[src/rtl/a2d_spi_resp.sv]
`timescale 1ns/1ps
// SPI responder for the 16-bit A2D protocol: decodes the channel from each command
// frame and returns that channel's 12-bit sample in the following frame.
module a2d_spi_resp (
    input  logic        clk,
    input  logic        rst_n,
    input  logic        SS_n,
    input  logic        SCLK,
    input  logic        MOSI,
    output logic        MISO,
    input  logic [95:0] smpl,
    output logic        cmd_vld,
    output logic [2:0]  cmd_chnnl,
    output logic        frame_err
);

    typedef enum logic {IDLE, SHIFT} state_t;

    state_t      r_state;
    state_t      w_nextState;

    logic [2:0]  r_ssSync;
    logic [2:0]  r_sclkSync;
    logic [1:0]  r_mosiSync;
    logic [15:0] r_txShft;
    logic [15:0] r_rxShft;
    logic [4:0]  r_bitCnt;
    logic [2:0]  r_cmdChnnl;
    logic        r_cmdVld;
    logic        r_frameErr;

    logic        w_ssFall;
    logic        w_ssRise;
    logic        w_sclkRise;
    logic        w_sclkFall;
    logic        w_load;
    logic        w_sample;
    logic        w_shiftOut;
    logic        w_endOk;
    logic        w_endErr;
    logic [6:0]  w_selBase;
    logic [11:0] w_selSmpl;

    // Third stage of each synchronizer holds the previous value for edge detection
    always_ff @(posedge clk or negedge rst_n) begin
        if (!rst_n) begin
            r_ssSync   <= 3'b111;
            r_sclkSync <= 3'b111;
            r_mosiSync <= 2'b11;
        end else begin
            r_ssSync   <= {r_ssSync[1:0], SS_n};
            r_sclkSync <= {r_sclkSync[1:0], SCLK};
            r_mosiSync <= {r_mosiSync[0], MOSI};
        end
    end

    assign w_ssFall   =  r_ssSync[2]   & ~r_ssSync[1];
    assign w_ssRise   = ~r_ssSync[2]   &  r_ssSync[1];
    assign w_sclkRise = ~r_sclkSync[2] &  r_sclkSync[1];
    assign w_sclkFall =  r_sclkSync[2] & ~r_sclkSync[1];

    assign w_selBase  = {4'h0, r_cmdChnnl} * 7'd12;
    assign w_selSmpl  = smpl[w_selBase +: 12];

    always_ff @(posedge clk or negedge rst_n) begin
        if (!rst_n) begin
            r_state <= IDLE;
        end else begin
            r_state <= w_nextState;
        end
    end

    // Frame termination takes priority over any SCLK edge in the same cycle
    always_comb begin
        w_nextState = r_state;
        w_load      = 1'b0;
        w_sample    = 1'b0;
        w_shiftOut  = 1'b0;
        w_endOk     = 1'b0;
        w_endErr    = 1'b0;
        case (r_state)
            IDLE: begin
                if (w_ssFall) begin
                    w_nextState = SHIFT;
                    w_load      = 1'b1;
                end
            end
            SHIFT: begin
                if (w_ssRise) begin
                    w_nextState = IDLE;
                    if (r_bitCnt == 5'd16) begin
                        w_endOk = 1'b1;
                    end else begin
                        w_endErr = 1'b1;
                    end
                end else if (w_sclkRise) begin
                    w_sample = 1'b1;
                end else if (w_sclkFall && (r_bitCnt != 5'd0)) begin
                    w_shiftOut = 1'b1;
                end
            end
            default: begin
                w_nextState = IDLE;
            end
        endcase
    end

    // Leading SCLK fall of a frame does not shift, so bit 15 meets the first rise
    always_ff @(posedge clk or negedge rst_n) begin
        if (!rst_n) begin
            r_txShft   <= 16'h0000;
            r_rxShft   <= 16'h0000;
            r_bitCnt   <= 5'd0;
            r_cmdChnnl <= 3'd0;
            r_cmdVld   <= 1'b0;
            r_frameErr <= 1'b0;
        end else begin
            r_cmdVld   <= w_endOk;
            r_frameErr <= w_endErr;
            if (w_load) begin
                r_txShft <= {4'h0, w_selSmpl};
                r_bitCnt <= 5'd0;
            end
            if (w_sample) begin
                r_rxShft <= {r_rxShft[14:0], r_mosiSync[1]};
                if (r_bitCnt != 5'd31) begin
                    r_bitCnt <= r_bitCnt + 5'd1;
                end
            end
            if (w_shiftOut) begin
                r_txShft <= {r_txShft[14:0], 1'b0};
            end
            if (w_endOk) begin
                r_cmdChnnl <= r_rxShft[13:11];
            end
        end
    end

    assign MISO      = (r_state == SHIFT) & r_txShft[15];
    assign cmd_vld   = r_cmdVld;
    assign frame_err = r_frameErr;
    assign cmd_chnnl = r_cmdChnnl;

endmodule

[config.mk]
export PLATFORM = asap7
export DESIGN_NAME = a2d_spi_resp
export DESIGN_NICKNAME = d
export VERILOG_FILES = /design/src/rtl/a2d_spi_resp.sv
export SDC_FILE = /design/constraint.sdc
export NUM_CORES = 1
export LEC_CHECK = 0
export BUFFER_PORTS_ARGS = -buffer_cell BUFx2_ASAP7_75t_R
export CAP_MARGIN = 20
export CORE_AREA = 1 1 10.5 10.7
export CORNER = TC
export CTS_BUF_LIST = BUFx4_ASAP7_75t_R BUFx8_ASAP7_75t_R BUFx16f_ASAP7_75t_R
export DETAILED_ROUTE_END_ITERATION = 8
export DIE_AREA = 0 0 11.5 11.7
export PLACE_DENSITY = 0.85
export SYNTH_ARGS = -nofsm -noshare
export SYNTH_HDL_FRONTEND = slang
export SYNTH_SLANG_ARGS = --single-unit
[constraint.sdc]
# times in ps, capacitances in fF
create_clock -name clk -period 554 [get_ports clk]
set_clock_uncertainty 10 [all_clocks]
set_input_delay 0 -clock clk [delete_from_list [all_inputs] [get_ports clk]]
set_output_delay 0 -clock clk [all_outputs]
set_load 1 [all_outputs]
# After elaboration in Yosys (flattened, before gate mapping)
# Cells that the tools add are included.
# classes
n_addsub	1
bitwise	10
n_mul	1
n_shift	1
mux	22
eq_ne	2
reduce_logical	3
# ops
cell	n
$shiftx 96x8->12	1
$mux 16	2
$mux 1	16
$mux 5	3
$add 5x1->5 const B	1
$and 1x1->1	5
$eq 5x5->1 const B	1
$mul 3x2->5 const B	1
$ne 5x5->1 const B	1
$not 1->1	5
$reduce_bool 5->1	1
$pmux 1 s2	1
$reduce_bool 2->1	1
$logic_and 1x1->1	1
# word_totals
reg_bits	49
in_bits	101
elab_cells	50

# Logic depth before layout (Yosys ltp)
# Gate-level depths: netlist of the first run.
# depth
word_depth	8
ltp_mapped	7

# Worst setup path before layout of the first run
# OpenSTA, ideal clock, no wires.
# synth_path
path_type	reg2reg
from	reg r_bitCnt[3]
to	reg r_txShft[10]
t_arrival_ps	223.5
n_path_buf	1
path_stages_with_launch	6
setup_slack_ps	300.0
setup_time_ps	20.5
synth_period_minus_slack_ps	254.0
path_cell_list	DFFASRHQNx1 > AND4x2 > NAND2x2 > NAND3x2 > BUFx3 > AO221x2
# synth_between
elab_chain_len	7
# synth_lines
element	line	rtl
start, declared	27	logic [4:0] r_bitCnt;
start signal, assigned	127	r_bitCnt <= r_bitCnt + 5'd1;
$reduce_bool 5->1 *	98	end else if (w_sclkFall && (r_bitCnt != 5'd0)) begin
$logic_and 1x1->1 *	98	
$mux 1 *	98	
$mux 1 *	96	end else if (w_sclkRise) begin
$mux 1 *	89	if (w_ssRise) begin
$mux 1 *	81	case (r_state)
$mux 16 or $reduce_bool 2->1 (tied branches)	n/a	
end signal, assigned	121	r_txShft <= {4'h0, w_selSmpl};
end signal, assigned	131	r_txShft <= {r_txShft[14:0], 1'b0};
end, declared	25	logic [15:0] r_txShft;
# Every way passes the cells marked *; elsewhere a longest branch is shown, timed or not.
# A chain may end at the register's enable or synchronous reset.

# Final worst setup path of the first run
# layout_path
from	reg r_ssSync[1]
to	reg r_bitCnt[1]
# layout_between
elab_chain_len	7
# layout_lines
element	line	rtl
start, declared	22	logic [2:0] r_ssSync;
start signal, assigned	51	r_ssSync <= {r_ssSync[1:0], SS_n};
$not 1->1	57	assign w_ssFall = r_ssSync[2] & ~r_ssSync[1];
$and 1x1->1	57	
$mux 1	83	if (w_ssFall) begin
$mux 1	81	
$mux 5	120	if (w_load) begin
$mux 5	126	if (r_bitCnt != 5'd31) begin
$mux 5 *	124	if (w_sample) begin
# Marks and branches as above.

==> results of run 1 <==
[registers in the layout, indices dropped and copies added (netlist names)]
register    count
r_txShft       16
r_rxShft       14
r_bitCnt        5
cmd_chnnl       3
r_sclkSync      3
r_ssSync        3
r_mosiSync      2
cmd_vld         1
frame_err       1
r_state         1
[per-stage QoR]
step	total power [mW]	util	instances
6_report	0.324	0.717	614
5_1_grt	0.334	0.717	614
2_1_floorplan	0.238	-	408
3_3_place_gp	0.257	0.668	557
3_5_place_dp	0.260	0.668	557
4_1_cts	0.322	0.717	614
[logic make-up (layout without fill, tap and decap cells)]
family          Yosys count  in the layout
buf+inv                  73            209
compound gates          134            134
flops                    49             49
other cells               1             49
simple gates            103            103
[final cells by class]
cell class	instances	area [um^2]
multi-input cells	237	27.0
fillers	433	25.3
flip-flops and latches	49	18.6
repair buffers	156	11.4
tie cells	49	2.14
inverters	45	2.06
well taps	70	2.04
clock buffers	6	0.612
clock inverters	2	0.175
[power by group]
group	total, mW	switching [mW]	internal, mW
Combinational	0.122	0.0560	0.0660
Clock	0.0553	0.0339	0.0214
Sequential	0.146	0.0188	0.128
[layer usage]
metal / GRT usage / up-vias
M4: 0.0406 / 58
M3: 0.197 / 320
M1: - / 1585
M2: 0.214 / 2152
M5: 0.0381 / 0
M7: 0 / -
M6: 0 / 0
[worst min-delay path: stages]
cell and delay [ps]:
BUFx2 15, INVx1 6, OA211x2 24, AOI211x1 9, AO221x2 30
[placed cells by master (no fill, tap or decap), types with 7 or more instances in the layout]
master,count
BUFx2,155
AOI21x1,14
NAND2x1,22
OAI21x1,13
TIEHIx1,49
OA21x2,22
NOR2x1,7
DFFASRHQNx1,49
INVx1,41
OR2x2,22
OA211x2,24
AND4x1,12
AOI211x1,12
AO211x2,11
AND2x2,26
AO21x1,17
[final timing paths]
path	cells after the start	from	end	slack, ps
worst max-delay path	4	r_ssSync[1]$_DFF_PN1_	r_bitCnt[1]$_DFF_PN0_	183
min in group asynchronous	6	rst_n	r_mosiSync[1]$_DFF_PN1_	15
worst min-delay path	5	smpl[91]	r_txShft[7]$_DFFE_PN0P_	0.6
max in group asynchronous	6	rst_n	r_txShft[5]$_DFFE_PN0P_	448
worst max register to register	4	r_ssSync[1]$_DFF_PN1_	r_bitCnt[1]$_DFF_PN0_	183
worst min register to register	1	r_sclkSync[0]$_DFF_PN1_	r_sclkSync[1]$_DFF_PN1_	37
==> flow_summary_export.csv, run 1 <==
group,metric,value,unit
yosys,synth_most_common_cell,"DFFASRHQNx1",
sta,hold_violations,0,
yosys,synth_ff_type,"DFFASRHQNx1",
worst_setup_path,cp-end-kind,"flip-flop",
grt,track_usage,0.0994,
clock_tree,cts_tree,"built",
clock_tree,clockBufferDepth,2,
sta,slew_viol_final,0,
grt,grt_max_degree,62,
die,dieArea,135,um^2
finish,areaGrowthSynthToFinish,27.2,%
sta,period_share,0.669,
drt,top_layer,"M5",
drt,via_per_inst,6.70,
drt,wire_per_inst,1.76,um
clock_tree,cts_max_level,2,
sta,setup_viol,0,
drt,wl_m2,350,um
yosys,async_reset_ff_frac,1.00,
yosys,synthAdderAreaFrac,0,
sta,tns,0,ps
power,p_per_area,5060,mW/mm^2
drt,drt_iter0_markers,143,
grt,grt_overflow,0,
clock_tree,cts_buffers,5,
sta,relSlewSlack,0.222,
worst_hold_path,holdCritPathClass,"primary input to flip-flop",
yosys,synth_cell_types,35,
drt,wl,1080,um
die,die_x,11.5,um
yosys,yosys.area.top_type,"DFFASRHQNx1",
grt,grt_pass1_wl,1800,um
yosys,syn_inst,360,
grt,grt_pass1_vias,3982,
drt,dr.pass1.iters,2,
worst_setup_path,cp_slowest_stage_delay,112,ps
worst_setup_path,cp-start-kind,"flip-flop",
yosys,synth_common_cells,"49 x DFFASRHQNx1, 41 x INVx1, 26 x AND2x2, 24 x OA211x2",
yosys,synthTopCellsByArea,"DFFASRHQNx1 37%, OA211x2 5.6%, AO211x2 5.1%",
clock_tree,post-cts-setup-buffers,0,
yosys,yosys_warnings,1,
yosys,ys_ff_latch,49,
worst_setup_path,cp_top_family,"compound AO/OA/AOI/OAI gates",
worst_setup_path,slowest_stage,"NOR2x1",
finish,drive_gt1_frac,0.522,
placed_design,port_buffers,106,
sta,period_needed,371,ps
worst_setup_path,cp_data_required_time,598,ps
die,start_util,0.563,
drt,drc,0,
clock_tree,path_clk_slew,27,ps
yosys,synth-compound-area-share,0.347,
placed_design,dpl_cell_area,59.6,um^2
yosys,synth.avg_cell_area,0.140,um^2
sta,rsz0062_at_grt,"no",
power,ir_drop,1.74,mV
status,status,"complete, no violations",
die,core-area,89.3,um^2
worst_setup_path,cp_max_fo,22,
finish,num_antenna_cells,0,
yosys,synth-simple-area-share,0.190,
die,num_rows,35,
placed_design,dp_slack,195,ps
yosys,ys_seq_area_frac,0.369,
clock_tree,holdBufCountCts,49,
drt,routed-wl-m4,139,um
clock_tree,clkLatencyLatePin,58,ps
die,die_y,11.7,um
clock_tree,cts_resized,0,
placed_design,dpl.hpwl,789,um
yosys,synth_xor_area_frac,0,
yosys,synth_comb_area_leader,"compound AO/OA/AOI/OAI gates",
sta,worst_pin_slew,249,ps
finish,stdcell_area,64.0,um^2
worst_setup_path,critPathBufInv,1,
sta,finalWorstSetupSlack,183,ps
yosys,synth.top_cell.area_share,0.369,
die,num_io_pins,107,
clock_tree,ctsRootBufferMaster,"BUFx4",
clock_tree,cts.sinks,49,
drt,wl_m3,514,um
worst_setup_path,critical_path_class,"flip-flop to flip-flop",
sta,timing.hold.ws,0.646,ps
finish,fin_nets,644,
worst_setup_path,path_cells,"INVx2, AO21x1, NOR2x1, AO32x1",
power,leakage,45.1,nW
drt,antenna_left,0,
drt,vias,4115,
placed_design,gp_routability_congestion,0.564,
sta,max_freq,2700,MHz
flow_run,drv_cap,0,
yosys,syn_area,50.3,um^2
worst_setup_path,worstPathArrival,414,ps
Note: power is estimated with default switching activity, not from simulation.
==> run 2: changes to the inputs <==
==> config.mk (replaced) <==
export PLATFORM = asap7
export DESIGN_NAME = a2d_spi_resp
export DESIGN_NICKNAME = d
export VERILOG_FILES = /design/src/rtl/a2d_spi_resp.sv
export SDC_FILE = /design/constraint.sdc
export NUM_CORES = 1
export LEC_CHECK = 0
export ABC_AREA = 1
export BUFFER_PORTS_ARGS = -buffer_cell BUFx2_ASAP7_75t_R
export CAP_MARGIN = 20
export CORE_AREA = 1 1 10.9 11.1
export CORNER = TC
export CTS_BUF_LIST = BUFx4_ASAP7_75t_R BUFx8_ASAP7_75t_R BUFx16f_ASAP7_75t_R
export DETAILED_ROUTE_END_ITERATION = 8
export DIE_AREA = 0 0 11.9 12.1
export PLACE_DENSITY = 0.8
export SYNTH_ARGS = -nofsm -noshare
export SYNTH_HDL_FRONTEND = slang
export SYNTH_SLANG_ARGS = --single-unit
==> constraint.sdc (replaced) <==
# times in ps, capacitances in fF
create_clock -name clk -period 350 [get_ports clk]
set_clock_uncertainty 10 [all_clocks]
set_input_delay 0 -clock clk [delete_from_list [all_inputs] [get_ports clk]]
set_output_delay 0 -clock clk [all_outputs]
set_load 1 [all_outputs]
==> flow_summary_export.csv, run 2 <==
group,metric,value,unit
clock_tree,ctsRootBufferMaster,"BUFx4",
power,comb_power_share,0.338,
yosys,syn_inst,385,
finish,drive_gt1_frac,0.445,
yosys,synth_ff_type,"DFFASRHQNx1",
power,ir_drop,3.71,mV
clock_tree,cts_buffers,5,
yosys,synth_cell_types,26,
drt,drc,0,
drt,antenna_left,0,
placed_design,port_buffers,106,
sta,slew_viol_final,0,
finish,reg_top3,"r_txShft (16), r_rxShft (14), r_bitCnt (5)",
power,clock_power_share,0.171,
worst_setup_path,cp-start-kind,"flip-flop",
yosys,async_reset_ff_frac,1.00,
die,die_x,11.9,um
status,status,"complete, no violations",
drt,via_per_inst,6.19,
grt,grt_pass1_wl,1920,um
die,start_util,0.521,
worst_setup_path,r2r-end,"r_txShft[1]$_DFFE_PN0P_",
drt,wl,1120,um
sta,hold_violations,0,
grt,track_usage,0.101,
power,p_per_area,6640,mW/mm^2
yosys,synthTopCellsByArea,"DFFASRHQNx1 36%, OAI21x1 13%, AOI21x1 8.7%",
clock_tree,clockBufferDepth,2,
grt,grt_pass1_vias,4345,
worst_setup_path,worstPathArrival,346,ps
worst_hold_path,holdCritPathClass,"primary input to flip-flop",
sta,period_share,0.903,
drt,dr.pass1.iters,3,
power,internal-power,0.287,mW
yosys,yosys.area.top_type,"DFFASRHQNx1",
sta,setup_viol,0,
power,power.switching,0.169,mW
clock_tree,path_clk_slew,29,ps
worst_setup_path,ff2ff_setup_slack,34,ps
sta,relSlewSlack,0.428,
die,num_io_pins,107,
yosys,syn_area,51.1,um^2
finish,utilization,0.701,
finish,areaGrowthSynthToFinish,34.5,%
worst_setup_path,cp_data_required_time,380,ps
finish,fin_nets,715,
sta,worst_pin_slew,183,ps
yosys,yosys_warnings,1,
worst_hold_path,holdPathEnd,"r_txShft[7]$_DFFE_PN0P_",
worst_setup_path,cp-end-kind,"flip-flop",
clock_tree,cts_resized,0,
clock_tree,holdBufCountCts,84,
finish,final_common_cell,"BUFx2",
die,core-area,98.2,um^2
finish,fin_cells,687,
clock_tree,cts.sinks,49,
finish,num_antenna_cells,0,
yosys,synth_most_common_cell,"OAI21x1",
drt,drt_iter0_markers,82,
yosys,synth_common_cells,"59 x OAI21x1, 49 x DFFASRHQNx1, 40 x NOR2x1, 38 x AOI21x1",
power,power,0.457,mW
clock_tree,post-cts-setup-buffers,0,
yosys,synth.top_cell.area_share,0.363,
die,die_y,12.1,um
grt,grt_max_degree,51,
sta,tns,0,ps
grt,grt_overflow,0,
finish,largest_reg_flops,16,
sta,max_freq,3160,MHz
clock_tree,cts_tree,"built",
finish,largest-register,"r_txShft",
finish,mostFrequentLayoutCells,"190 x BUFx2, 59 x OAI21x1, 49 x DFFASRHQNx1, 49 x TIEHIx1, 40 x NOR2x1",
die,dieArea,144,um^2
sta,period_needed,316,ps
drt,wire_per_inst,1.63,um
power,seqPwrFrac,0.491,
sta,rsz0062_at_grt,"no",
placed_design,dp_cells,597,
yosys,ys_seq_area_frac,0.363,
yosys,ys_ff_latch,49,
power,p_sw_frac,0.371,
flow_run,drv_cap,0,
worst_hold_path,hold_path_startpoint,"smpl[55]",
drt,vias,4251,
worst_setup_path,ff2ff_path_depth,8,
yosys,synth.avg_cell_area,0.133,um^2
power,leakage,56.5,nW
placed_design,gp_routability_congestion,0.573,
placed_design,dpl.hpwl,842,um
worst_setup_path,r2r-start,"r_state$_DFF_PN0_",
worst_hold_path,holdPathStages,7,
worst_setup_path,critical_path_class,"flip-flop to flip-flop",
clock_tree,clkLatencyLatePin,59,ps
die,num_rows,37,
worst_setup_path,cp_max_fo,11,
clock_tree,cts_max_level,2,
[run 2: cell types whose count changed in the layout (fill, tap and decap cells not counted), sizes merged, moves of 13 or more]
cell   delta
AND2     -14
AND4     -13
AOI21    +24
BUF      +44
INV      -13
NAND2    +13
NOR2     +33
OA211    -24
OAI21    +46
[run 2: critical path, stage by stage, from the launching register on]
cell         delay [ps]
DFFASRHQNx1          80
INVx1                23
OR3x1                54
BUFx3                47
AOI21x1              20
BUFx2                22
NAND2x1               7
BUFx2                19
NAND2x1              12
[run 2: how the worst max path moves through the flow]
stage,start,endpoint,slack (ps),cells past startpoint
after floorplan,r_bitCnt[0]$_DFF_PN0_,r_txShft[12]$_DFFE_PN0P_,81,5
after CTS,r_state$_DFF_PN0_,r_txShft[2]$_DFFE_PN0P_,38,8
after global routing,r_state$_DFF_PN0_,r_txShft[1]$_DFFE_PN0P_,22,8
final,r_state$_DFF_PN0_,r_txShft[1]$_DFFE_PN0P_,34,8
after detailed placement,r_state$_DFF_PN0_,r_txShft[11]$_DFFE_PN0P_,56,6
after global placement,r_state$_DFF_PN0_,r_txShft[2]$_DFFE_PN0P_,68,6
[run 2: through the flow]
step | hold slack [ps] | setup slack [ps] | instance area [um^2]
2_1_floorplan | -36.7 | 81.2 | 53.2
3_3_place_gp | -4.56 | 67.6 | 62.1
3_5_place_dp | -4.51 | 56.2 | 62.1
4_1_cts | 6.05 | 38.0 | 68.8
5_1_grt | 7.03 | 22.3 | 68.8
6_report | 6.03 | 33.8 | 68.8
[run 2: kinds of logic after synthesis]
kind of cell / Yosys count / synth area share
flip-flops: 49 / 0.363
XOR/XNOR: 1 / 0.00314
AO/OA/AOI/OAI: 152 / 0.328
buffers and inverters: 60 / 0.0724
AND/OR/NAND/NOR: 122 / 0.232
other: 1 / 0.000855
[run 2: layer usage]
layer  up-vias  wire length (um)  global-route usage
M2        2225               378               0.228
M1        1677                 -                   -
M7           -                 0                   0
M3         288               545               0.195
M5           0                61              0.0355
M4          61               135              0.0370
M6           0                 0                   0
[run 2: cell type report]
class | count | area (um^2)
inverter | 33 | 1.55
clock buffer | 5 | 0.510
fill | 487 | 29.4
sequential | 49 | 18.6
tie | 49 | 2.14
timing repair buffer | 201 | 15.0
tap | 74 | 2.16
multi-input combinational | 275 | 28.8
clock inverter | 1 | 0.0583
[run 2: power by group through the flow]
stage | clock network [mW] | logic (mW) | registers, mW
after floorplan | 0 | 0.108 | 0.225
after global placement | 0 | 0.138 | 0.228
after detailed placement | 0 | 0.140 | 0.229
after CTS | 0.0772 | 0.154 | 0.225
after global routing | 0.0818 | 0.163 | 0.228
final | 0.0780 | 0.154 | 0.224
